### src/rtl/mmio_pkg.sv
`default_nettype none
// ============================================================================
// mmio_pkg: address map, FSM states and access-legality check for the MMIO initiator
// Rev 1.0
// ============================================================================
package mmio_pkg;

  localparam logic [3:0] ADDR_KEYPAD  = 4'h0;
  localparam logic [3:0] ADDR_DISPLAY = 4'h4;

  typedef enum logic [1:0] {
    IDLE  = 2'd0,
    SETUP = 2'd1,
    XFER  = 2'd2,
    DONE  = 2'd3
  } state_e;

  // Keypad is read-only, display is write-only; everything else is unmapped.
  function automatic logic access_ok(input logic [31:0] addr, input logic we);
    return we ? (addr == {28'd0, ADDR_DISPLAY}) : (addr == {28'd0, ADDR_KEYPAD});
  endfunction

endpackage
`default_nettype wire

### src/rtl/mmio_bus_initiator_if.sv
`default_nettype none
// ============================================================================
// mmio_bus_initiator_if: CPU request handshake plus serial peripheral port
// Rev 1.0
// ============================================================================
interface mmio_bus_initiator_if #(
  parameter int ADDR_W = 4,
  parameter int DATA_W = 8
);
  logic              req;
  logic              we;
  logic [ADDR_W-1:0] addr;
  logic [DATA_W-1:0] wdata;
  logic              busy;
  logic              done;
  logic              error;
  logic [DATA_W-1:0] rdata;
  logic [ADDR_W-1:0] address;
  logic              din;
  logic              writeEnable;
  logic              dout;

  modport master (
    input  req, we, addr, wdata, dout,
    output busy, done, error, rdata, address, din, writeEnable
  );

  modport slave (
    output req, we, addr, wdata, dout,
    input  busy, done, error, rdata, address, din, writeEnable
  );
endinterface
`default_nettype wire

### src/rtl/mmio_serdes.sv
`default_nettype none
// ============================================================================
// mmio_serdes: bit counter, LSB-first write shifter and read shadow register
// Rev 1.0
// ============================================================================
module mmio_serdes #(
  parameter int DATA_W = 8
) (
  input  logic              clk,
  input  logic              reset,
  input  logic              load_i,
  input  logic              load_wr_i,
  input  logic [DATA_W-1:0] wdata_i,
  input  logic              step_i,
  input  logic              dout_i,
  output logic              last_o,
  output logic              din_o,
  output logic [DATA_W-1:0] shadow_d_o
);
  localparam int              CNT_W    = (DATA_W > 1) ? $clog2(DATA_W) : 1;
  localparam logic [CNT_W-1:0] CNT_LAST = CNT_W'(DATA_W - 1);

  logic [CNT_W-1:0]  cnt_q, cnt_d;
  logic [DATA_W-1:0] wsh_q, wsh_d;
  logic [DATA_W-1:0] shadow_q, shadow_d;

  assign last_o     = (cnt_q == CNT_LAST);
  assign din_o      = wsh_q[0];
  // Exposes the in-flight bit so the final sample can be captured on the exit edge.
  assign shadow_d_o = shadow_d;

  always_comb begin
    cnt_d    = cnt_q;
    wsh_d    = wsh_q;
    shadow_d = shadow_q;
    if (load_i) begin
      cnt_d = '0;
      if (load_wr_i) begin
        wsh_d = wdata_i;
      end
    end else if (step_i) begin
      cnt_d            = last_o ? '0 : cnt_q + CNT_W'(1);
      wsh_d            = wsh_q >> 1;
      shadow_d[cnt_q]  = dout_i;
    end
  end

  always_ff @(posedge clk) begin
    if (reset) begin
      cnt_q    <= '0;
      wsh_q    <= '0;
      shadow_q <= '0;
    end else begin
      cnt_q    <= cnt_d;
      wsh_q    <= wsh_d;
      shadow_q <= shadow_d;
    end
  end
endmodule
`default_nettype wire

### src/rtl/mmio_bus_initiator.sv
`default_nettype none
// ============================================================================
// mmio_bus_initiator: serialises CPU loads/stores onto the 1-bit peripheral port
// Rev 1.0
// ============================================================================
module mmio_bus_initiator #(
  parameter int ADDR_W   = 4,
  parameter int DATA_W   = 8,
  parameter int READ_LAT = 1
) (
  input  logic                 clk,
  input  logic                 reset,
  mmio_bus_initiator_if.master bus
);
  import mmio_pkg::*;

  state_e            state_q, state_d;
  logic              we_q, we_d;
  logic              err_q, err_d;
  logic [ADDR_W-1:0] address_q, address_d;
  logic [DATA_W-1:0] rdata_q, rdata_d;
  logic [1:0]        lat_q, lat_d;
  logic              legal;
  logic              load;
  logic              step;
  logic              last;
  logic              din;
  logic [DATA_W-1:0] shadow_nxt;

  assign legal = access_ok(32'(bus.addr), bus.we);
  assign step  = (state_q == XFER);

  always_comb begin
    state_d   = state_q;
    we_d      = we_q;
    err_d     = err_q;
    address_d = address_q;
    rdata_d   = rdata_q;
    lat_d     = lat_q;
    load      = 1'b0;
    case (state_q)
      IDLE: begin
        if (bus.req) begin
          err_d = !legal;
          if (!legal) begin
            state_d = DONE;
          end else begin
            load      = 1'b1;
            we_d      = bus.we;
            address_d = bus.addr;
            lat_d     = '0;
            state_d   = (!bus.we && READ_LAT > 0) ? SETUP : XFER;
          end
        end
      end
      SETUP: begin
        if (lat_q == 2'(READ_LAT - 1)) begin
          state_d = XFER;
        end else begin
          lat_d = lat_q + 2'd1;
        end
      end
      XFER: begin
        if (last) begin
          state_d = DONE;
          if (!we_q) begin
            rdata_d = shadow_nxt;
          end
        end
      end
      DONE:    state_d = IDLE;
      default: state_d = IDLE;
    endcase
  end

  always_ff @(posedge clk) begin
    if (reset) begin
      state_q   <= IDLE;
      we_q      <= 1'b0;
      err_q     <= 1'b0;
      address_q <= '0;
      rdata_q   <= '0;
      lat_q     <= '0;
    end else begin
      state_q   <= state_d;
      we_q      <= we_d;
      err_q     <= err_d;
      address_q <= address_d;
      rdata_q   <= rdata_d;
      lat_q     <= lat_d;
    end
  end

  mmio_serdes #(.DATA_W(DATA_W)) u_serdes (
    .clk        (clk),
    .reset      (reset),
    .load_i     (load),
    .load_wr_i  (bus.we),
    .wdata_i    (bus.wdata),
    .step_i     (step),
    .dout_i     (bus.dout),
    .last_o     (last),
    .din_o      (din),
    .shadow_d_o (shadow_nxt)
  );

  assign bus.busy        = (state_q != IDLE);
  assign bus.done        = (state_q == DONE);
  assign bus.error       = (state_q == DONE) && err_q;
  assign bus.rdata       = rdata_q;
  assign bus.address     = address_q;
  assign bus.din         = din;
  assign bus.writeEnable = step && we_q;
endmodule
`default_nettype wire

### src/flat_wrapper.sv
// flat-port wrapper written by rule: the top's interface ports become plain ports
module mmio_bus_initiator_flat import mmio_pkg::*;
#(
  parameter int ADDR_W   = 4,
  parameter int DATA_W   = 8,
  parameter int READ_LAT = 1
)
  (clk, reset, bus_req, bus_we, bus_addr, bus_wdata, bus_dout, bus_busy, bus_done, bus_error, bus_rdata, bus_address, bus_din, bus_writeEnable);
  mmio_bus_initiator_if #(.ADDR_W(ADDR_W), .DATA_W(DATA_W)) bus_i ();
  input  logic clk;
  input  logic reset;
  input wire logic [$bits(bus_i.req)-1:0] bus_req;
  input wire logic [$bits(bus_i.we)-1:0] bus_we;
  input wire logic [$bits(bus_i.addr)-1:0] bus_addr;
  input wire logic [$bits(bus_i.wdata)-1:0] bus_wdata;
  input wire logic [$bits(bus_i.dout)-1:0] bus_dout;
  output wire logic [$bits(bus_i.busy)-1:0] bus_busy;
  output wire logic [$bits(bus_i.done)-1:0] bus_done;
  output wire logic [$bits(bus_i.error)-1:0] bus_error;
  output wire logic [$bits(bus_i.rdata)-1:0] bus_rdata;
  output wire logic [$bits(bus_i.address)-1:0] bus_address;
  output wire logic [$bits(bus_i.din)-1:0] bus_din;
  output wire logic [$bits(bus_i.writeEnable)-1:0] bus_writeEnable;
  assign bus_i.req = bus_req;
  assign bus_i.we = bus_we;
  assign bus_i.addr = bus_addr;
  assign bus_i.wdata = bus_wdata;
  assign bus_i.dout = bus_dout;
  assign bus_busy = bus_i.busy;
  assign bus_done = bus_i.done;
  assign bus_error = bus_i.error;
  assign bus_rdata = bus_i.rdata;
  assign bus_address = bus_i.address;
  assign bus_din = bus_i.din;
  assign bus_writeEnable = bus_i.writeEnable;
  mmio_bus_initiator #(.ADDR_W(ADDR_W), .DATA_W(DATA_W), .READ_LAT(READ_LAT)) u_core (.clk(clk), .reset(reset), .bus(bus_i));
endmodule
### config.mk
export PLATFORM = ihp-sg13g2
export DESIGN_NAME = mmio_bus_initiator_flat
export DESIGN_NICKNAME = d
export VERILOG_FILES = /design/src/rtl/mmio_pkg.sv /design/src/rtl/mmio_bus_initiator_if.sv /design/src/rtl/mmio_serdes.sv /design/src/rtl/mmio_bus_initiator.sv /design/src/flat_wrapper.sv
export SDC_FILE = /design/constraint.sdc
export NUM_CORES = 1
export LEC_CHECK = 0
export BUFFER_PORTS_ARGS = -buffer_cell sg13g2_buf_2
export CELL_PAD_IN_SITES_DETAIL_PLACEMENT = 0
export CELL_PAD_IN_SITES_GLOBAL_PLACEMENT = 2
export CORE_MARGIN = 20
export CORE_UTILIZATION = 40
export DETAILED_ROUTE_END_ITERATION = 12
export PLACE_DENSITY = 0.85
export REMOVE_ABC_BUFFERS = 1
export SLEW_MARGIN = 10
export SYNTH_ARGS = -nofsm -noshare
export SYNTH_HDL_FRONTEND = slang
export SYNTH_SLANG_ARGS = --single-unit
### constraint.sdc
create_clock -name clk -period 2.15 [get_ports clk]
set_clock_uncertainty 0.05 [all_clocks]
set_input_delay 0.43 -clock clk [delete_from_list [all_inputs] [get_ports clk]]
set_output_delay 0.43 -clock clk [all_outputs]
set_load 0.05 [all_outputs]
### ihp-sg13g2_excerpts/config.mk
# Excerpt of ihp-sg13g2/config.mk
# The design's config.mk overrides what is set with ?=.
export DONT_USE_CELLS += \
sg13g2_lgcp_1 \
sg13g2_sighold \
sg13g2_slgcp_1 \
sg13g2_dfrbp_2
export IO_PLACER_V ?= Metal2
export IO_PLACER_H ?= Metal3
export CORE_MARGIN ?= 17.5
export PLACE_DENSITY ?= 0.65
export MIN_ROUTING_LAYER    ?= Metal2
export MAX_ROUTING_LAYER    ?= Metal5
### ihp-sg13g2_excerpts/tech.lef
# Excerpt of ihp-sg13g2/lef/sg13g2_tech.lef
LAYER Metal1
  TYPE ROUTING ;
  DIRECTION HORIZONTAL ;
  PITCH 0.42 ;
  WIDTH 0.16 ;
END Metal1
LAYER Metal2
  TYPE ROUTING ;
  DIRECTION VERTICAL ;
  PITCH 0.48 ;
  WIDTH 0.20 ;
END Metal2
LAYER Metal3
  TYPE ROUTING ;
  DIRECTION HORIZONTAL ;
  PITCH 0.42 ;
  WIDTH 0.20 ;
END Metal3
LAYER Metal4
  TYPE ROUTING ;
  DIRECTION VERTICAL ;
  PITCH 0.48 ;
  WIDTH 0.20 ;
END Metal4
LAYER Metal5
  TYPE ROUTING ;
  DIRECTION HORIZONTAL ;
  PITCH 0.42 ;
  WIDTH 0.20 ;
END Metal5
# Excerpt of ihp-sg13g2/lef/sg13g2_stdcell.lef
SITE CoreSite
  CLASS CORE ;
  SIZE 0.48 BY 3.78 ;
END CoreSite
### ihp-sg13g2_excerpts/setRC.tcl
# Excerpt of ihp-sg13g2/setRC.tcl
# kohm/um and pF/um, for estimates until the routed wires are extracted.
set_layer_rc -layer Metal2 -resistance 2.53519E-03 -capacitance 1.69121E-04
set_layer_rc -layer Metal3 -resistance 1.54329E-03 -capacitance 1.82832E-04
set_layer_rc -layer Metal4 -resistance 6.31424E-04 -capacitance 1.66454E-04
set_layer_rc -layer Metal5 -resistance 6.84051E-04 -capacitance 8.57431E-05
set_wire_rc -signal -resistance 2.07259E-03 -capacitance 1.73072E-04
set_wire_rc -clock -resistance 2.48603E-03 -capacitance 1.44812E-04
### ihp-sg13g2_excerpts/cells.lib
/* Excerpt of the cell library that the flow read, with its values unchanged. Cells: for some kinds
   of gate, the type with the most total area after synthesis (run 1). Some cells of the worst setup
   path after synthesis (run 1) are included. Some of that path's arcs have their delay table, with
   only the index points near the path's slews and loads. The other tables are samples, cut to their
   first index points. Everything else is left out. */
/* ihp-sg13g2/lib/sg13g2_stdcell_typ_1p20V_25C.lib */
library (sg13g2_stdcell_typ_1p20V_25C) {
  delay_model : table_lookup;
  capacitive_load_unit (1,pf);
  leakage_power_unit : "1pW";
  time_unit : "1ns";
  voltage_unit : "1V";
  nom_temperature : 25;
  nom_voltage : 1.2;
  operating_conditions (sg13g2_stdcell_typ_1p20V_25C) {
    process : 1;
    temperature : 25;
    voltage : 1.2;
  }
  lu_table_template (TIMING_DELAY_7x7ds1) {
    variable_1 : input_net_transition;
    variable_2 : total_output_net_capacitance;
  }
  power_lut_template (passive_POWER_7x1ds1) {
    variable_1 : input_transition_time;
  }
  cell (sg13g2_a221oi_1) {
    area : 14.5152;
    cell_leakage_power : 157.856;
    pin (Y) {
      direction : "output";
      function : "!((A1*A2)+(B1*B2)+C1)";
    }
    pin (A1) {
      direction : "input";
      capacitance : 0.00296655;
    }
    pin (A2) {
      direction : "input";
      capacitance : 0.00300247;
    }
    pin (B1) {
      direction : "input";
      capacitance : 0.00292453;
    }
    pin (B2) {
      direction : "input";
      capacitance : 0.00302059;
    }
    pin (C1) {
      direction : "input";
      capacitance : 0.0028559;
    }
  }
  cell (sg13g2_and2_1) {
    area : 9.072;
    pin (X) {
      direction : "output";
      function : "(A*B)";
      timing () {
        related_pin : "B";
        timing_sense : positive_unate;
        timing_type : combinational;
        cell_rise (TIMING_DELAY_7x7ds1) {
          index_1 ("0.3294, 0.6408, 1.263");
          index_2 ("0.039, 0.0648");
          values ( \
            "0.270243, 0.341977", \
            "0.319144, 0.390797", \
            "0.388548, 0.460117" \
          );
        }
      }
    }
    pin (A) {
      direction : "input";
      capacitance : 0.00254256;
    }
    pin (B) {
      direction : "input";
      capacitance : 0.00253612;
    }
  }
  cell (sg13g2_buf_1) {
    area : 7.2576;
    pin (X) {
      direction : "output";
      function : "A";
      timing () {
        related_pin : "A";
        timing_sense : positive_unate;
        timing_type : combinational;
        cell_rise (TIMING_DELAY_7x7ds1) {
          index_1 ("0.0186, 0.0966");
          index_2 ("0.001, 0.0234, 0.039");
          values ( \
            "0.0497009, 0.115315, 0.158891", \
            "0.0829743, 0.149228, 0.192875" \
          );
        }
      }
    }
    pin (A) {
      direction : "input";
      capacitance : 0.00226339;
    }
  }
  cell (sg13g2_dfrbpq_1) {
    area : 48.9888;
    cell_leakage_power : 510.516;
    pin (Q) {
      direction : "output";
      function : "IQ";
      timing () {
        related_pin : "CLK";
        timing_sense : non_unate;
        timing_type : rising_edge;
        cell_rise (TIMING_DELAY_7x7ds1) {
          index_1 ("0.0186, 0.0966");
          index_2 ("0.001, 0.0234");
          values ( \
            "0.156312, 0.221556", \
            "0.193883, 0.259702" \
          );
        }
      }
    }
    pin (CLK) {
      direction : "input";
      capacitance : 0.00276968;
      internal_power () {
        rise_power (passive_POWER_7x1ds1) {
          index_1 ("0.0186, 0.0966, 0.174");
          values ( \
            "0.0110468, 0.0106605, 0.0106869" \
          );
        }
      }
    }
    pin (D) {
      direction : "input";
      capacitance : 0.00141962;
    }
    pin (RESET_B) {
      direction : "input";
      capacitance : 0.00508666;
    }
    ff (IQ,IQN) {
      clear : "RESET_B'";
      clocked_on : "CLK";
      next_state : "D";
    }
  }
  cell (sg13g2_inv_1) {
    area : 5.4432;
    pin (Y) {
      direction : "output";
      function : "!(A)";
      timing () {
        related_pin : "A";
        timing_sense : negative_unate;
        timing_type : combinational;
        cell_fall (TIMING_DELAY_7x7ds1) {
          index_1 ("0.0966, 0.174, 0.3294");
          index_2 ("0.001, 0.0234");
          values ( \
            "0.0396842, 0.11785", \
            "0.0504068, 0.151895", \
            "0.0639681, 0.20284" \
          );
        }
      }
    }
    pin (A) {
      direction : "input";
      capacitance : 0.00286745;
    }
  }
  cell (sg13g2_nand2_1) {
    area : 7.2576;
    cell_leakage_power : 81.2456;
    pin (Y) {
      direction : "output";
      function : "!(A*B)";
    }
    pin (A) {
      direction : "input";
      capacitance : 0.00288593;
    }
    pin (B) {
      direction : "input";
      capacitance : 0.00297812;
    }
  }
}
* Word-level counts from Yosys, hierarchy flattened *
Index checks and enable logic that the tools add are counted.

cells by class
  reduce and logical (&&, ||, !) cells = 17
  muxes and demuxes = 23
  bitwise operators = 1
  add/sub/neg operators = 2
  $lt $le $gt $ge = 2
  equal/unequal tests = 11

operator list
  kind                                                                                 number
  8-bit two-way mux                                                                    5
  2-bit two-way mux                                                                    8
  3-bit AND reduction                                                                  3
  8-bit bitwise mux                                                                    1
  2-bit inequality test, second input constant                                         4
  2-bit case mux with 4 select lines                                                   1
  2-bit nonzero test                                                                   3
  1-bit two-way mux                                                                    5
  2-bit equality test, second input constant                                           2
  4-bit by 3-bit equality test with 1-bit output, second input constant                1
  2-bit zero test                                                                      2
  4-bit zero test                                                                      1
  3-bit by 4-bit < comparator with 1-bit output, second input constant                 1
  2-bit by 1-bit inequality test with 1-bit output, second input constant              2
  2-bit case mux with 2 select lines                                                   1
  2-bit AND reduction                                                                  2
  4-bit AND reduction                                                                  1
  3-bit by 1-bit adder with 3-bit output, second input constant                        1
  1-bit demux with 3-bit select                                                        1
  3-bit equality test, second input constant                                           1
  3-bit by 1-bit greater-or-equal comparator with 1-bit output, second input constant  1
  1-bit logical AND                                                                    3
  3-bit two-way mux                                                                    1
  2-bit by 1-bit adder with 2-bit output, second input constant                        1
  4 further kinds                                                                      4

word-level totals
  output and inout bits = 17
  bits in registers = 37

* Logic depth before layout (Yosys ltp) *
Gate-level depths: netlist (run 1).

  word-level depth = 7
  depth in mapped cells = 7
  mapped depth without buffers = 4

* Cells and area by module *
Synthesis (run 1) repeated with hierarchy kept, for this count alone.

unflattened totals
  cells, all modules = 207
  area total of the unflattened synthesis = 3598.0 µm²

modules (own cells, without submodules)
  module              instances  area each (µm²)  cells an instance
  mmio_serdes         1          1970.4           106
  mmio_bus_initiator  1          1627.5           101

* Worst setup path after synthesis (run 1) *
No wires, ideal clock.

  kind = flip-flop to output port
  start point = reg u_core.state_q[1]
  end point = out bus_error
  cell stages (with the launch flop) = 5
  setup slack = 0.548 ns
  arrival time = 1.122 ns
  buffers on the path = 1
  required time = 1.670 ns
  path through = dfrbpq_1 buf_1 inv_1 nor2_1 and2_1

on the way
  longest elaborated chain between the ends = 2

ends and longest elaborated chain
  element                 line                       source
  from (decl)             mmio_bus_initiator.sv:17   state_e state_q, state_d;
  from (signal assigned)  mmio_bus_initiator.sv:85   state_q <= state_d;
  2-bit equality test     --
  via bus_done            flat_wrapper.sv:18         output wire logic [$bits(bus_i.done)-1:0] bus_done;
  1-bit logical AND       mmio_bus_initiator.sv:109  assign bus.error = (state_q == DONE) && err_q;
  to (decl)               flat_wrapper.sv:19         output wire logic [$bits(bus_i.error)-1:0] bus_error;

The timed path passes the listed nets, and every way through them passes these cells.

* Worst setup path after layout (run 1) *
  start point = reg u_core.state_q[1]
  end point = out bus_writeEnable

on the way
  longest elaborated chain between the ends = 2

ends and longest elaborated chain
  element              line                       source
  2-bit equality test  mmio_bus_initiator.sv:31   assign step = (state_q == XFER);
  1-bit logical AND    mmio_bus_initiator.sv:113  assign bus.writeEnable = step && we_q;
  to (decl)            flat_wrapper.sv:23         output wire logic [$bits(bus_i.writeEnable)-1:0] bus_writeEnable;

No other way between the ends.

* The excerpt's cells in the synthesized netlist (run 1) *
cells by type
  library cell      number  area (µm²)
  dfrbpq_1          36      1763.6
  a221oi_1          11      159.7
  nand2_1           21      152.4
  and2_1            11      99.8
  inv_1             16      87.1
  buf_1             5       36.3
  other types (25)  98      1064.8
  total             198     3363.6

* Cell delays on the worst setup path before layout (run 1) *
No wires, ideal clock.

start of the path
  kind = flip-flop to output port
  launch clock arrival = 0.0000 ns

arcs
  library cell  pins      edges         input transition (ns)  fanout  output load (pF)  cell delay (ns)
  dfrbpq_1      CLK to Q  rise to rise  0.0000                 5       0.0134            0.1834
  buf_1         A to X    rise to rise  0.0648                 10      0.0320            0.1595
  inv_1         A to Y    rise to fall  0.1386                 5       0.0144            0.1000
  nor2_1        B to Y    fall to rise  0.0722                 2       0.0526            0.3606
  and2_1        B to X    rise to rise  0.4418                 1       0.0500            0.3185

at the end point
  arrival time = 1.1220 ns
  required time = 1.6700 ns
  setup slack = 0.5480 ns

==> Flow_metrics.wiki, run 1 <==
{| class="wikitable"
! Metric !! Value
|-
| Run status || complete, no violations
|-
| Tot GR Track Use || under 10%
|-
| GPL Wtd Cong || 0.510
|-
| Pleak || 257 nW
|-
| Via density || 5.50
|-
| Final worst path period share || ~80%
|-
| Number of detailed-routing iterations run before antenna repair || 4
|-
| Buffers inserted during post-CTS setup optimization || 0
|-
| Area of combinational cells with multiple inputs || ~0.0014 mm^2
|-
| Max-fanout violation count || 0
|-
| Total die area || 0.0173 mm^2
|-
| Setup Viol. Count Final || 0
|-
| Clock Pin Slew Worst Setup and Hold Paths || roughly 0.04 ns
|-
| Setup repair after global routing missed its margin || no
|-
| Hold buffers post-CTS || 0
|-
| Routed wire per std cell || 21.0 um
|-
| Vias in the first global route || 1657
|-
| Number of nets still failing antenna checks after routing || 0
|-
| Clock insertion delay at the later pin of the skew report || 0.23 ns
|-
| Count of H-tree levels built during CTS || 3
|-
| Half-perimeter wire length after detailed placement || 4.49 mm
|-
| Flip-flop and latch count after synthesis || 36
|-
| Fmax || about 0.58 GHz
|-
| Largest vdd supply drop || around 1.7 mV
|-
| Clock tree from TritonCTS || done
|-
| Number of buffer cells added on primary ports || 33
|-
| DRC errors left || 0
|-
| Cell seen most often among critical-path stages || sg13g2_buf_1
|-
| Overflow left after global routing || 0
|-
| Cell with the largest stage delay on the worst path || sg13g2_nor2b_1
|-
| CTS buffer count || 9
|-
| Reg area || 0.00176 mm^2
|-
| IO Count || 34
|-
| Warnings, synthesis || 1
|-
| Number of clock sinks seen by CTS || 36
|-
| Core area || 0.00793 mm^2
|-
| Maximum single-stage delay on the critical path || between 0.2 and 0.25 ns
|-
| Max Slew Vio Count || 0
|-
| Maximum number of pins on one net before global-route repair || 9
|-
| Filler Cells Inserted || 478
|-
| Share of layout cells above drive strength 1 || 16.5%
|-
| Layout Utilization || 50.6%
|-
| Cell at the root of the clock tree || sg13g2_buf_4
|-
| Number of library cell types mapped by synthesis || 31
|-
| DRC violation total after the first TritonRoute iteration || 88
|-
| Die height || 132 um
|-
| Total number of tap cells || 0
|-
| Inserted Diodes || 0
|-
| Final hold vios || 0
|-
| Initial cell density of the core || 42.4%
|-
| Critical Setup Path Class || reg2out
|-
| Startpoint type of the worst setup path || flop
|-
| Wirelength, routed || ~5.9 mm
|-
| Top fanout value on the critical path || 8
|-
| Worst Path Required || 1.67 ns
|-
| Antenna violations before repair || 0
|-
| WHS || 0.223 ns
|-
| Total via count after detailed routing || between 1500 and 2000
|-
| Actual transition at the worst max-transition pin || a little over 0.4 ns
|-
| Total design power || 1.39 mW
|-
| Max-cap viol count || 0
|-
| Ys flop type || sg13g2_dfrbpq_1
|-
| # rows || 23
|-
| Die X-Extent || 132 um
|-
| Syn Inst Count || 198
|-
| Path category of the worst min-delay check || reg2reg
|-
| Setup TNS after final layout || 0 ns
|-
| Wire length of the first global-routing pass || slightly below 10 mm
|-
| Share of the yosys chip area belonging to registers || 52.4%
|-
| Post-layout min period || between 1.5 and 2 ns
|-
| Tightest slew margin relative to the limit || 83.6%
|-
| Ordered list of cells on the worst path || buf_1 -> buf_1 -> nor2b_1 -> and2_1 -> buf_2
|-
| Ratio of total power to cell area || about 350 mW/mm^2
|-
| Post-CTS resize count || 0
|-
| Number of buffers between clock root and the deepest sink || 2
|-
| Cell area after synthesis || 0.00336 mm^2
|-
| Mean instance size in the synthesized netlist || 17.0 um^2
|-
| CP Data Arrival Time || 1.25 ns
|-
| Area growth from synthesis to layout || 19.3%
|-
| Nature of the critical path endpoint || primary output
|-
| Count of nets after finishing || 294
|}
cell usage after synthesis (2+ instances only):
| cell type | number | area, um^2 |
|---|---|---|
| sg13g2_dfrbpq_1 | 36 | 1760 |
| sg13g2_nand2_1 | 21 | 152 |
| sg13g2_inv_1 | 16 | 87.1 |
| sg13g2_a21oi_1 | 14 | 127 |
| sg13g2_nor2_1 | 13 | 94.3 |
| sg13g2_a221oi_1 | 11 | 160 |
| sg13g2_and2_1 | 11 | 99.8 |
| sg13g2_nand2b_1 | 11 | 99.8 |
| sg13g2_o21ai_1 | 9 | 81.6 |
| sg13g2_a22oi_1 | 7 | 75.9 |
| sg13g2_mux2_1 | 6 | 109 |
| sg13g2_buf_1 | 5 | 36.3 |
| sg13g2_nor3_1 | 5 | 45.4 |
| sg13g2_nand3_1 | 4 | 36.3 |
| sg13g2_buf_4 | 3 | 43.5 |
| sg13g2_nand4_1 | 3 | 32.7 |
| sg13g2_or3_1 | 3 | 38.1 |
| sg13g2_xor2_1 | 3 | 43.5 |
| sg13g2_buf_8 | 2 | 47.2 |
| sg13g2_nand3b_1 | 2 | 25.4 |
| sg13g2_nor3_2 | 2 | 32.7 |
| sg13g2_nor4_1 | 2 | 21.8 |
state kept, by name (all words and copies together), names as in the netlist:
| register | cells |
|---|---|
| u_core.bus.rdata | 8 |
| u_core.u_serdes.wsh_q | 8 |
| u_core.u_serdes.shadow_q | 7 |
| u_core.bus.address | 4 |
| u_core.u_serdes.cnt_q | 3 |
| u_core.lat_q | 2 |
| u_core.state_q | 2 |
| u_core.err_q | 1 |
| u_core.we_q | 1 |
path summary, 6_finish.rpt:
check / from / end / slack (ns) / depth (start not counted)
max: u_core.state_q[1]$_SDFFE_PP0P_ / bus_writeEnable / 0.42 / 5
min: u_core.bus.address[1]$_SDFFE_PP0P_ / u_core.bus.address[1]$_SDFFE_PP0P_ / 0.22 / 1
max reg2reg: u_core.u_serdes.cnt_q[0]$_SDFFE_PP0P_ / u_core.bus.rdata[4]$_SDFFE_PP0P_ / 0.66 / 6
min reg2reg: u_core.bus.address[1]$_SDFFE_PP0P_ / u_core.bus.address[1]$_SDFFE_PP0P_ / 0.22 / 1
worst max-delay path, delay by kind of cell (launching register included):
kind / cells / cell delay, ns
buffers and inverters: 3 / 0.46
DFF: 1 / 0.18
and+or+nand+nor: 2 / 0.38
cells in the final DEF (no fill, tap or decap), drive strengths merged:
master   n
buf     53
dfrbpq  36
tiehi   36
nand2   21
inv     20
a21oi   14
nor2    13
and2    11
nand2b  11
a221oi  11
o21ai    9
a22oi    7
nor3     7
mux2     6
nand3    4
nand4    3
or3      3
xor2     3
nor4     3
nand3b   2
nor2b    2
or4      1
xnor2    1
a21o     1
or2      1
cell type report:
| cell class | count | area share [%] |
|---|---|---|
| clock inverters | 4 | 0.542 |
| multi-input cells | 134 | 34.1 |
| repair buffers | 44 | 9.45 |
| tie cells | 36 | 6.51 |
| clock buffers | 9 | 3.25 |
| flip-flops and latches | 36 | 43.9 |
| inverters | 16 | 2.17 |
layer usage:
metal,up-vias,global-route usage [%],routed length (um)
Metal3,27,8.16,2720
Metal1,840,-,-
Metal2,665,12.8,3040
Metal5,-,0,1
Metal4,2,0,98
power breakdown:
| group | total [mW] | switching, mW | internal (mW) |
|---|---|---|---|
| Combinational | 0.127 | 0.0810 | 0.0461 |
| Clock | 0.313 | 0.154 | 0.159 |
| Sequential | 0.955 | 0.0132 | 0.942 |
logic make-up (layout without fill, tap and decap cells):
| kind of cell | count (synthesis) | after routing | synth area share, % |
|---|---|---|---|
| AO/OA/AOI/OAI | 42 | 42 | 13.6 |
| XOR/XNOR | 4 | 4 | 1.73 |
| buffers and inverters | 27 | 73 | 6.63 |
| flip-flops | 36 | 36 | 52.4 |
| multiplexers | 6 | 6 | 3.24 |
| other | 1 | 36 | 0.216 |
| AND/OR/NAND/NOR | 82 | 82 | 22.2 |
per-stage QoR:
stage               instance area, um^2  setup slack (ns)  cells
global route                       4010             0.303    279
floorplan                          3480             0.606    222
detailed placement                 3860             0.542    266
finish                             4010             0.419    279
CTS                                4010             0.398    279
global placement                   3860             0.570    266
Power figures use the tool's default switching activity.
==> run 2, diff against run 1 <==
- CORE_UTILIZATION: 40 -> 37
- PLACE_DENSITY: 0.85 -> 0.8
- clock period: 2.15 -> 1.65 ns (I/O delays scaled with it)
==> Flow_metrics.wiki, run 2 (same netlist as run 1, synthesis figures left out) <==
{| class="wikitable"
! Metric !! Value
|-
| Run status || complete, no violations
|-
| DRC errors left || 0 (unchanged)
|-
| Top fanout value on the critical path || 8 (unchanged)
|-
| Critical Setup Path Class || reg2out
|-
| Startpoint type of the worst setup path || flop
|-
| DRC violation total after the first TritonRoute iteration || 66 (-25%)
|-
| Share of layout cells above drive strength 1 || 16.4% (-0.059 points)
|-
| Nature of the critical path endpoint || primary output
|-
| Max Slew Vio Count || 0 (unchanged)
|-
| Ratio of total power to cell area || 451 mW/mm^2 (+30%)
|-
| Max-cap viol count || 0 (unchanged)
|-
| Post-route cell area || 0.00402 mm^2 (+0.18%)
|-
| Wire length of the first global-routing pass || 9.71 mm (+0.29%)
|-
| Layout Utilization || 46.6% (-4.0 points)
|-
| Worst Path Required || 1.27 ns (-0.40 ns)
|-
| Number of detailed-routing iterations run before antenna repair || 4 (unchanged)
|-
| Combinational share of power || 8.9% (-0.2 points)
|-
| Area growth from synthesis to layout || 19.5%
|-
| Post-layout min period || 1.49 ns
|-
| Worst-case register-to-register setup slack || 0.41 ns (-0.25 ns)
|-
| Setup WS pre-CTS || 0.219 ns (-0.323 ns)
|-
| Half-perimeter wire length after detailed placement || 4.55 mm (+1.3%)
|-
| Tot GR Track Use || 4.78% (-0.32 points)
|-
| Number of clock sinks seen by CTS || 36 (unchanged)
|-
| Net switching share of the total power || 17.7% (-0.088 points)
|-
| Post-layout worst setup margin || 0.157 ns (-0.262 ns)
|-
| Number of buffer cells added on primary ports || 33 (unchanged)
|-
| Die X-Extent || 135 um (+2.8%)
|-
| Psw || 0.321 mW (+29%)
|-
| Sum of routed wire segments on Metal2 || 3.20 mm (+5.4%)
|-
| Total design power || 1.81 mW (+30%)
|-
| Internal power component || 1.49 mW (+30%)
|-
| Number of nets still failing antenna checks after routing || 0 (unchanged)
|-
| Metal3 wire length || 2.62 mm (-3.8%)
|-
| Setup repair after global routing missed its margin || no
|-
| Path category of the worst min-delay check || reg2reg
|-
| Overflow left after global routing || 0 (unchanged)
|-
| GPL Wtd Cong || 0.501 (-1.7%)
|-
| Filler Cells Inserted || 556 (+16%)
|-
| Total number of tap cells || 0 (unchanged)
|-
| Initial cell density of the core || 39.0% (-3.4 points)
|-
| Most frequent cells in the layout || sg13g2_dfrbpq_1 (36), sg13g2_tiehi (36), sg13g2_buf_2 (33), sg13g2_nand2_1 (21), sg13g2_inv_1 (20)
|-
| CTS buffer count || 9 (unchanged)
|-
| Share of total power in sequential cells || 68.7% (+0.2 points)
|-
| Via density || 5.45 (-0.94%)
|-
| Antenna violations before repair || 0 (unchanged)
|-
| Setup TNS after final layout || 0 ns (unchanged)
|-
| Inserted Diodes || 0 (unchanged)
|-
| Actual transition at the worst max-transition pin || 0.346 ns (-0.0658 ns)
|-
| Clock tree from TritonCTS || done
|-
| DR WL Metal4 || 39 um (-60%)
|-
| IO Count || 34 (unchanged)
|-
| Die height || 135 um (+2.8%)
|-
| Post-CTS resize count || 0 (unchanged)
|-
| Routed wire per std cell || 20.9 um (-0.34%)
|-
| Clock network power share || 22.4% (about the same)
|-
| Tightest slew margin relative to the limit || 86.2% (+2.6 points)
|-
| Number of buffers between clock root and the deepest sink || 2 (unchanged)
|-
| Hold buffers post-CTS || 0 (unchanged)
|-
| CP Data Arrival Time || 1.11 ns (-0.14 ns)
|-
| Total via count after detailed routing || 1525 (-0.59%)
|-
| Core area || 0.00862 mm^2 (+8.7%)
|-
| Count of H-tree levels built during CTS || 3 (unchanged)
|-
| Area after DPL || 0.00387 mm^2 (+0.19%)
|-
| Vias in the first global route || 1658 (+0.060%)
|-
| Final worst path period share || 90.5%
|-
| Wirelength, routed || 5.86 mm (about the same)
|-
| Maximum number of pins on one net before global-route repair || 9 (unchanged)
|-
| Count of nets after finishing || 295 (+0.34%)
|-
| Total die area || 0.0183 mm^2 (+5.6%)
|-
| Clock insertion delay at the later pin of the skew report || 0.22 ns (about the same)
|-
| Largest vdd supply drop || 5.39 mV (+220%)
|-
| Pleak || 296 nW (+15%)
|-
| Cell at the root of the clock tree || sg13g2_buf_4
|-
| # rows || 24 (+4.3%)
|-
| Max-fanout violation count || 0 (unchanged)
|-
| Clock Pin Slew Worst Setup and Hold Paths || 0.04 ns (about the same)
|-
| Buffers inserted during post-CTS setup optimization || 0 (unchanged)
|-
| Fmax || 0.670 GHz
|-
| Final hold vios || 0 (unchanged)
|-
| Setup Viol. Count Final || 0 (unchanged)
|}
==> run 2: cell types whose count changed in the layout (fill, tap and decap cells not counted) <==
cell / delta
sg13g2_buf_1: +1
==> run 2: critical path, stage by stage, from the launching register on <==
cell	delay [ns]
sg13g2_dfrbpq_1	0.24
sg13g2_buf_1	0.19
sg13g2_inv_1	0.13
sg13g2_nor2_1	0.09
sg13g2_and2_1	0.11
sg13g2_buf_2	0.14
==> run 2: power groups by stage <==
stage,registers (mW),logic [mW],clock network (mW)
global placement,1.26,0.162,0
detailed placement,1.26,0.161,0
global route,1.25,0.183,0.462
finish,1.25,0.162,0.406
CTS,1.25,0.163,0.430
floorplan,1.26,0.0966,0
==> run 2: final timing paths <==
path                                                    startpoint                               endpoint  depth (start not counted)
worst max-delay path                u_core.state_q[1]$_SDFFE_PP0P_                              bus_error                          5
worst min-delay path            u_core.bus.address[3]$_SDFFE_PP0P_     u_core.bus.address[3]$_SDFFE_PP0P_                          1
worst max register to register      u_core.state_q[1]$_SDFFE_PP0P_  u_core.u_serdes.wsh_q[0]$_SDFFE_PP0P_                          4
worst min register to register  u_core.bus.address[3]$_SDFFE_PP0P_     u_core.bus.address[3]$_SDFFE_PP0P_                          1
==> run 2: through the flow <==
stage | std cells | hold slack (ns)
after floorplan | 222 | 0.211
after global placement | 267 | 0.217
after detailed placement | 267 | 0.219
after CTS | 280 | 0.226
after global routing | 280 | 0.226
final | 280 | 0.225
==> run 2: area by class of cell <==
| type | count | area (um^2) | area share [%] |
|---|---|---|---|
| Sequential cell | 36 | 1760 | 43.9 |
| Multi-Input combinational cell | 134 | 1370 | 34.1 |
| Timing Repair Buffer | 45 | 386 | 9.61 |
| Tie cell | 36 | 261 | 6.50 |
| Clock buffer | 9 | 131 | 3.25 |
| Inverter | 16 | 87.1 | 2.17 |
| Clock inverter | 4 | 21.8 | 0.542 |
==> run 2: metal layers <==
layer / global-route usage (%) / part of all wire [%] / vias up
Metal5: 0 / 0 / -
Metal2: 12.0 / 55 / 671
Metal1: - / - / 840
Metal4: 0 / 0.67 / 0
Metal3: 7.67 / 45 / 14
==> run 3, diff against run 2 <==
- SETUP_SLACK_MARGIN: default -> 0.5
==> Flow_metrics.wiki, run 3 (same netlist as run 1, synthesis figures left out) <==
{| class="wikitable"
! Metric !! Value
|-
| Total die area || 0.0183 mm^2 (unchanged)
|-
| Post-layout worst setup margin || 0.454 ns (+0.297 ns)
|-
| Die X-Extent || 135 um (unchanged)
|-
| Antenna violations before repair || 0 (unchanged)
|-
| Setup WS pre-CTS || 0.219 ns (unchanged)
|-
| Share of total power in sequential cells || 66.6% (-2.1 points)
|-
| # rows || 24 (unchanged)
|-
| Clock Pin Slew Worst Setup and Hold Paths || 0.04 ns (about the same)
|-
| Run status || complete, no violations
|-
| Critical Setup Path Class || reg2out
|-
| Maximum single-stage delay on the critical path || 0.22 ns (-0.02 ns)
|-
| Post-route cell area || 0.00447 mm^2 (+11%)
|-
| Initial cell density of the core || 39.0% (unchanged)
|-
| Setup Viol. Count Final || 0 (unchanged)
|-
| DRC violation total after the first TritonRoute iteration || 89 (+35%)
|-
| Max-cap viol count || 0 (unchanged)
|-
| Half-perimeter wire length after detailed placement || 4.55 mm (unchanged)
|-
| Tot GR Track Use || 4.95% (+0.17 points)
|-
| Setup TNS after final layout || 0 ns (unchanged)
|-
| Number of buffer cells added on primary ports || 33 (unchanged)
|-
| Net switching share of the total power || 18.1% (+0.39 points)
|-
| Total number of tap cells || 0 (unchanged)
|-
| Max-fanout violation count || 0 (unchanged)
|-
| Clock network power share || 21.6% (-0.8 points)
|-
| Number of buffers between clock root and the deepest sink || 2 (unchanged)
|-
| Routed wire per std cell || 20.3 um (-2.8%)
|-
| Number of clock sinks seen by CTS || 36 (unchanged)
|-
| Internal power component || 1.54 mW (+3.1%)
|-
| Path category of the worst min-delay check || reg2reg
|-
| Share of layout cells above drive strength 1 || 24.0% (+7.6 points)
|-
| Post-layout min period || 1.20 ns (-0.297 ns)
|-
| CTS buffer count || 9 (unchanged)
|-
| Worst-case register-to-register setup slack || 0.48 ns (+0.07 ns)
|-
| Clock insertion delay at the later pin of the skew report || 0.22 ns (about the same)
|-
| Number of nets still failing antenna checks after routing || 0 (unchanged)
|-
| Nature of the critical path endpoint || primary output
|-
| Pleak || 279 nW (-5.7%)
|-
| Number of detailed-routing iterations run before antenna repair || 3 (-1)
|-
| GPL Wtd Cong || 0.501 (unchanged)
|-
| IO Count || 34 (unchanged)
|-
| WP buf/inv || 3 (unchanged)
|-
| Psw || 0.340 mW (+5.8%)
|-
| Hold buffers post-CTS || 0 (unchanged)
|-
| Fmax || 0.836 GHz (+25%)
|-
| Maximum number of pins on one net before global-route repair || 9 (unchanged)
|-
| Via density || 5.18 (-4.9%)
|-
| Wire length of the first global-routing pass || 10.1 mm (+3.5%)
|-
| Total design power || 1.88 mW (+3.6%)
|-
| WHS || 0.225 ns (+0.000450 ns)
|-
| Top Family by Delay on Critical Path || flip-flops
|-
| Final worst path period share || 72.5% (-18 points)
|-
| Area growth from synthesis to layout || 32.7%
|-
| CP Data Arrival Time || 0.82 ns (-0.29 ns)
|-
| Cell seen most often among critical-path stages || sg13g2_buf_8
|-
| Wirelength, routed || 6.18 mm (+5.5%)
|-
| Filler Cells Inserted || 525 (-5.6%)
|-
| Tightest slew margin relative to the limit || 92.4% (+6.2 points)
|-
| Most frequent cells in the layout || sg13g2_tiehi (36), sg13g2_dfrbpq_1 (33), sg13g2_buf_2 (31), sg13g2_buf_1 (25), sg13g2_nand2_1 (20)
|-
| Cell at the root of the clock tree || sg13g2_buf_4
|-
| Ratio of total power to cell area || 421 mW/mm^2 (-6.7%)
|-
| Clock tree from TritonCTS || done
|-
| Core area || 0.00862 mm^2 (unchanged)
|-
| Worst Path Required || 1.27 ns (about the same)
|-
| Count of nets after finishing || 319 (+8.1%)
|-
| Final hold vios || 0 (unchanged)
|-
| Ordered list of cells on the worst path || buf_8 -> inv_8 -> nor2_2 -> and2_1 -> buf_8
|-
| Overflow left after global routing || 0 (unchanged)
|-
| Max Slew Vio Count || 0 (unchanged)
|-
| Die height || 135 um (unchanged)
|-
| Combinational share of power || 11.8% (+2.9 points)
|-
| Cell with the largest stage delay on the worst path || sg13g2_dfrbpq_2
|-
| Startpoint type of the worst setup path || flop
|-
| DRC errors left || 0 (unchanged)
|-
| Actual transition at the worst max-transition pin || 0.190 ns (-0.156 ns)
|-
| Commonest non-fill, non-tap cell in the layout || sg13g2_tiehi
|-
| Setup repair after global routing missed its margin || yes
|-
| Total via count after detailed routing || 1574 (+3.2%)
|-
| Placed instance count || 267 (unchanged)
|-
| Largest vdd supply drop || 2.78 mV (-48%)
|-
| Layout Utilization || 51.8% (+5.2 points)
|-
| Top fanout value on the critical path || 6 (-2)
|-
| Count of H-tree levels built during CTS || 3 (unchanged)
|-
| Area after DPL || 0.00387 mm^2 (unchanged)
|-
| Number of non-filler instances in the completed layout || 304 (+8.6%)
|-
| Inserted Diodes || 0 (unchanged)
|-
| Vias in the first global route || 1724 (+4.0%)
|}
-- run 3: changes by cell type in the layout (fill, tap and decap cells not counted), sizes merged --
| cell | previous run | this run |
|---|---|---|
| buf | 54 | 78 |
-- run 3: layer usage --
| metal | GRT usage (%) | part of all wire (%) | vias up | wire length, um |
|---|---|---|---|---|
| Metal1 | - | - | 887 | - |
| Metal2 | 12.5 | 56 | 677 | 3480 |
| Metal3 | 7.84 | 43 | 10 | 2660 |
| Metal4 | 0 | 0.61 | 0 | 38 |
| Metal5 | 0 | 0 | - | 0 |
-- run 3: worst reg2reg max path: stages (launching register included) --
cell and delay, ns:
sg13g2_dfrbpq_2 0.22, sg13g2_buf_8 0.09, sg13g2_buf_8 0.07, sg13g2_buf_8 0.07, sg13g2_nor4_2 0.17, sg13g2_buf_8 0.13, sg13g2_a22oi_1 0.06, sg13g2_a221oi_1 0.17
-- run 3: worst paths after layout --
check,from,endpoint,cells past startpoint
worst min-delay path,u_core.bus.address[3]$_SDFFE_PP0P_,u_core.bus.address[3]$_SDFFE_PP0P_,1
worst max-delay path,u_core.state_q[1]$_SDFFE_PP0P_,bus_error,5
worst min register to register,u_core.bus.address[3]$_SDFFE_PP0P_,u_core.bus.address[3]$_SDFFE_PP0P_,1
worst max register to register,u_core.state_q[1]$_SDFFE_PP0P_,u_core.u_serdes.wsh_q[0]$_SDFFE_PP0P_,7
-- run 3: cell type report --
cell class / instances / area [um^2] / area share, %
flip-flops and latches: 36 / 1770 / 39.6
clock buffers: 9 / 131 / 2.93
clock inverters: 4 / 21.8 / 0.488
multi-input cells: 134 / 1440 / 32.2
repair buffers: 69 / 742 / 16.6
inverters: 16 / 102 / 2.28
tie cells: 36 / 261 / 5.85
-- run 3: power groups by stage --
stage	clock network [mW]	logic (mW)	registers, mW
3_5_place_dp	0	0.161	1.26
4_1_cts	0.430	0.187	1.25
2_1_floorplan	0	0.0966	1.26
6_report	0.406	0.221	1.25
5_1_grt	0.463	0.245	1.25
3_3_place_gp	0	0.162	1.26
-- run 3: what timing repair did --
action / in CTS / in global routing
endpoints found under the setup margin: 25 / 34
gates cloned: 0 / 0
resized for setup: 19 / 24
pin swaps: 5 / 20
setup buffers: 13 / 11
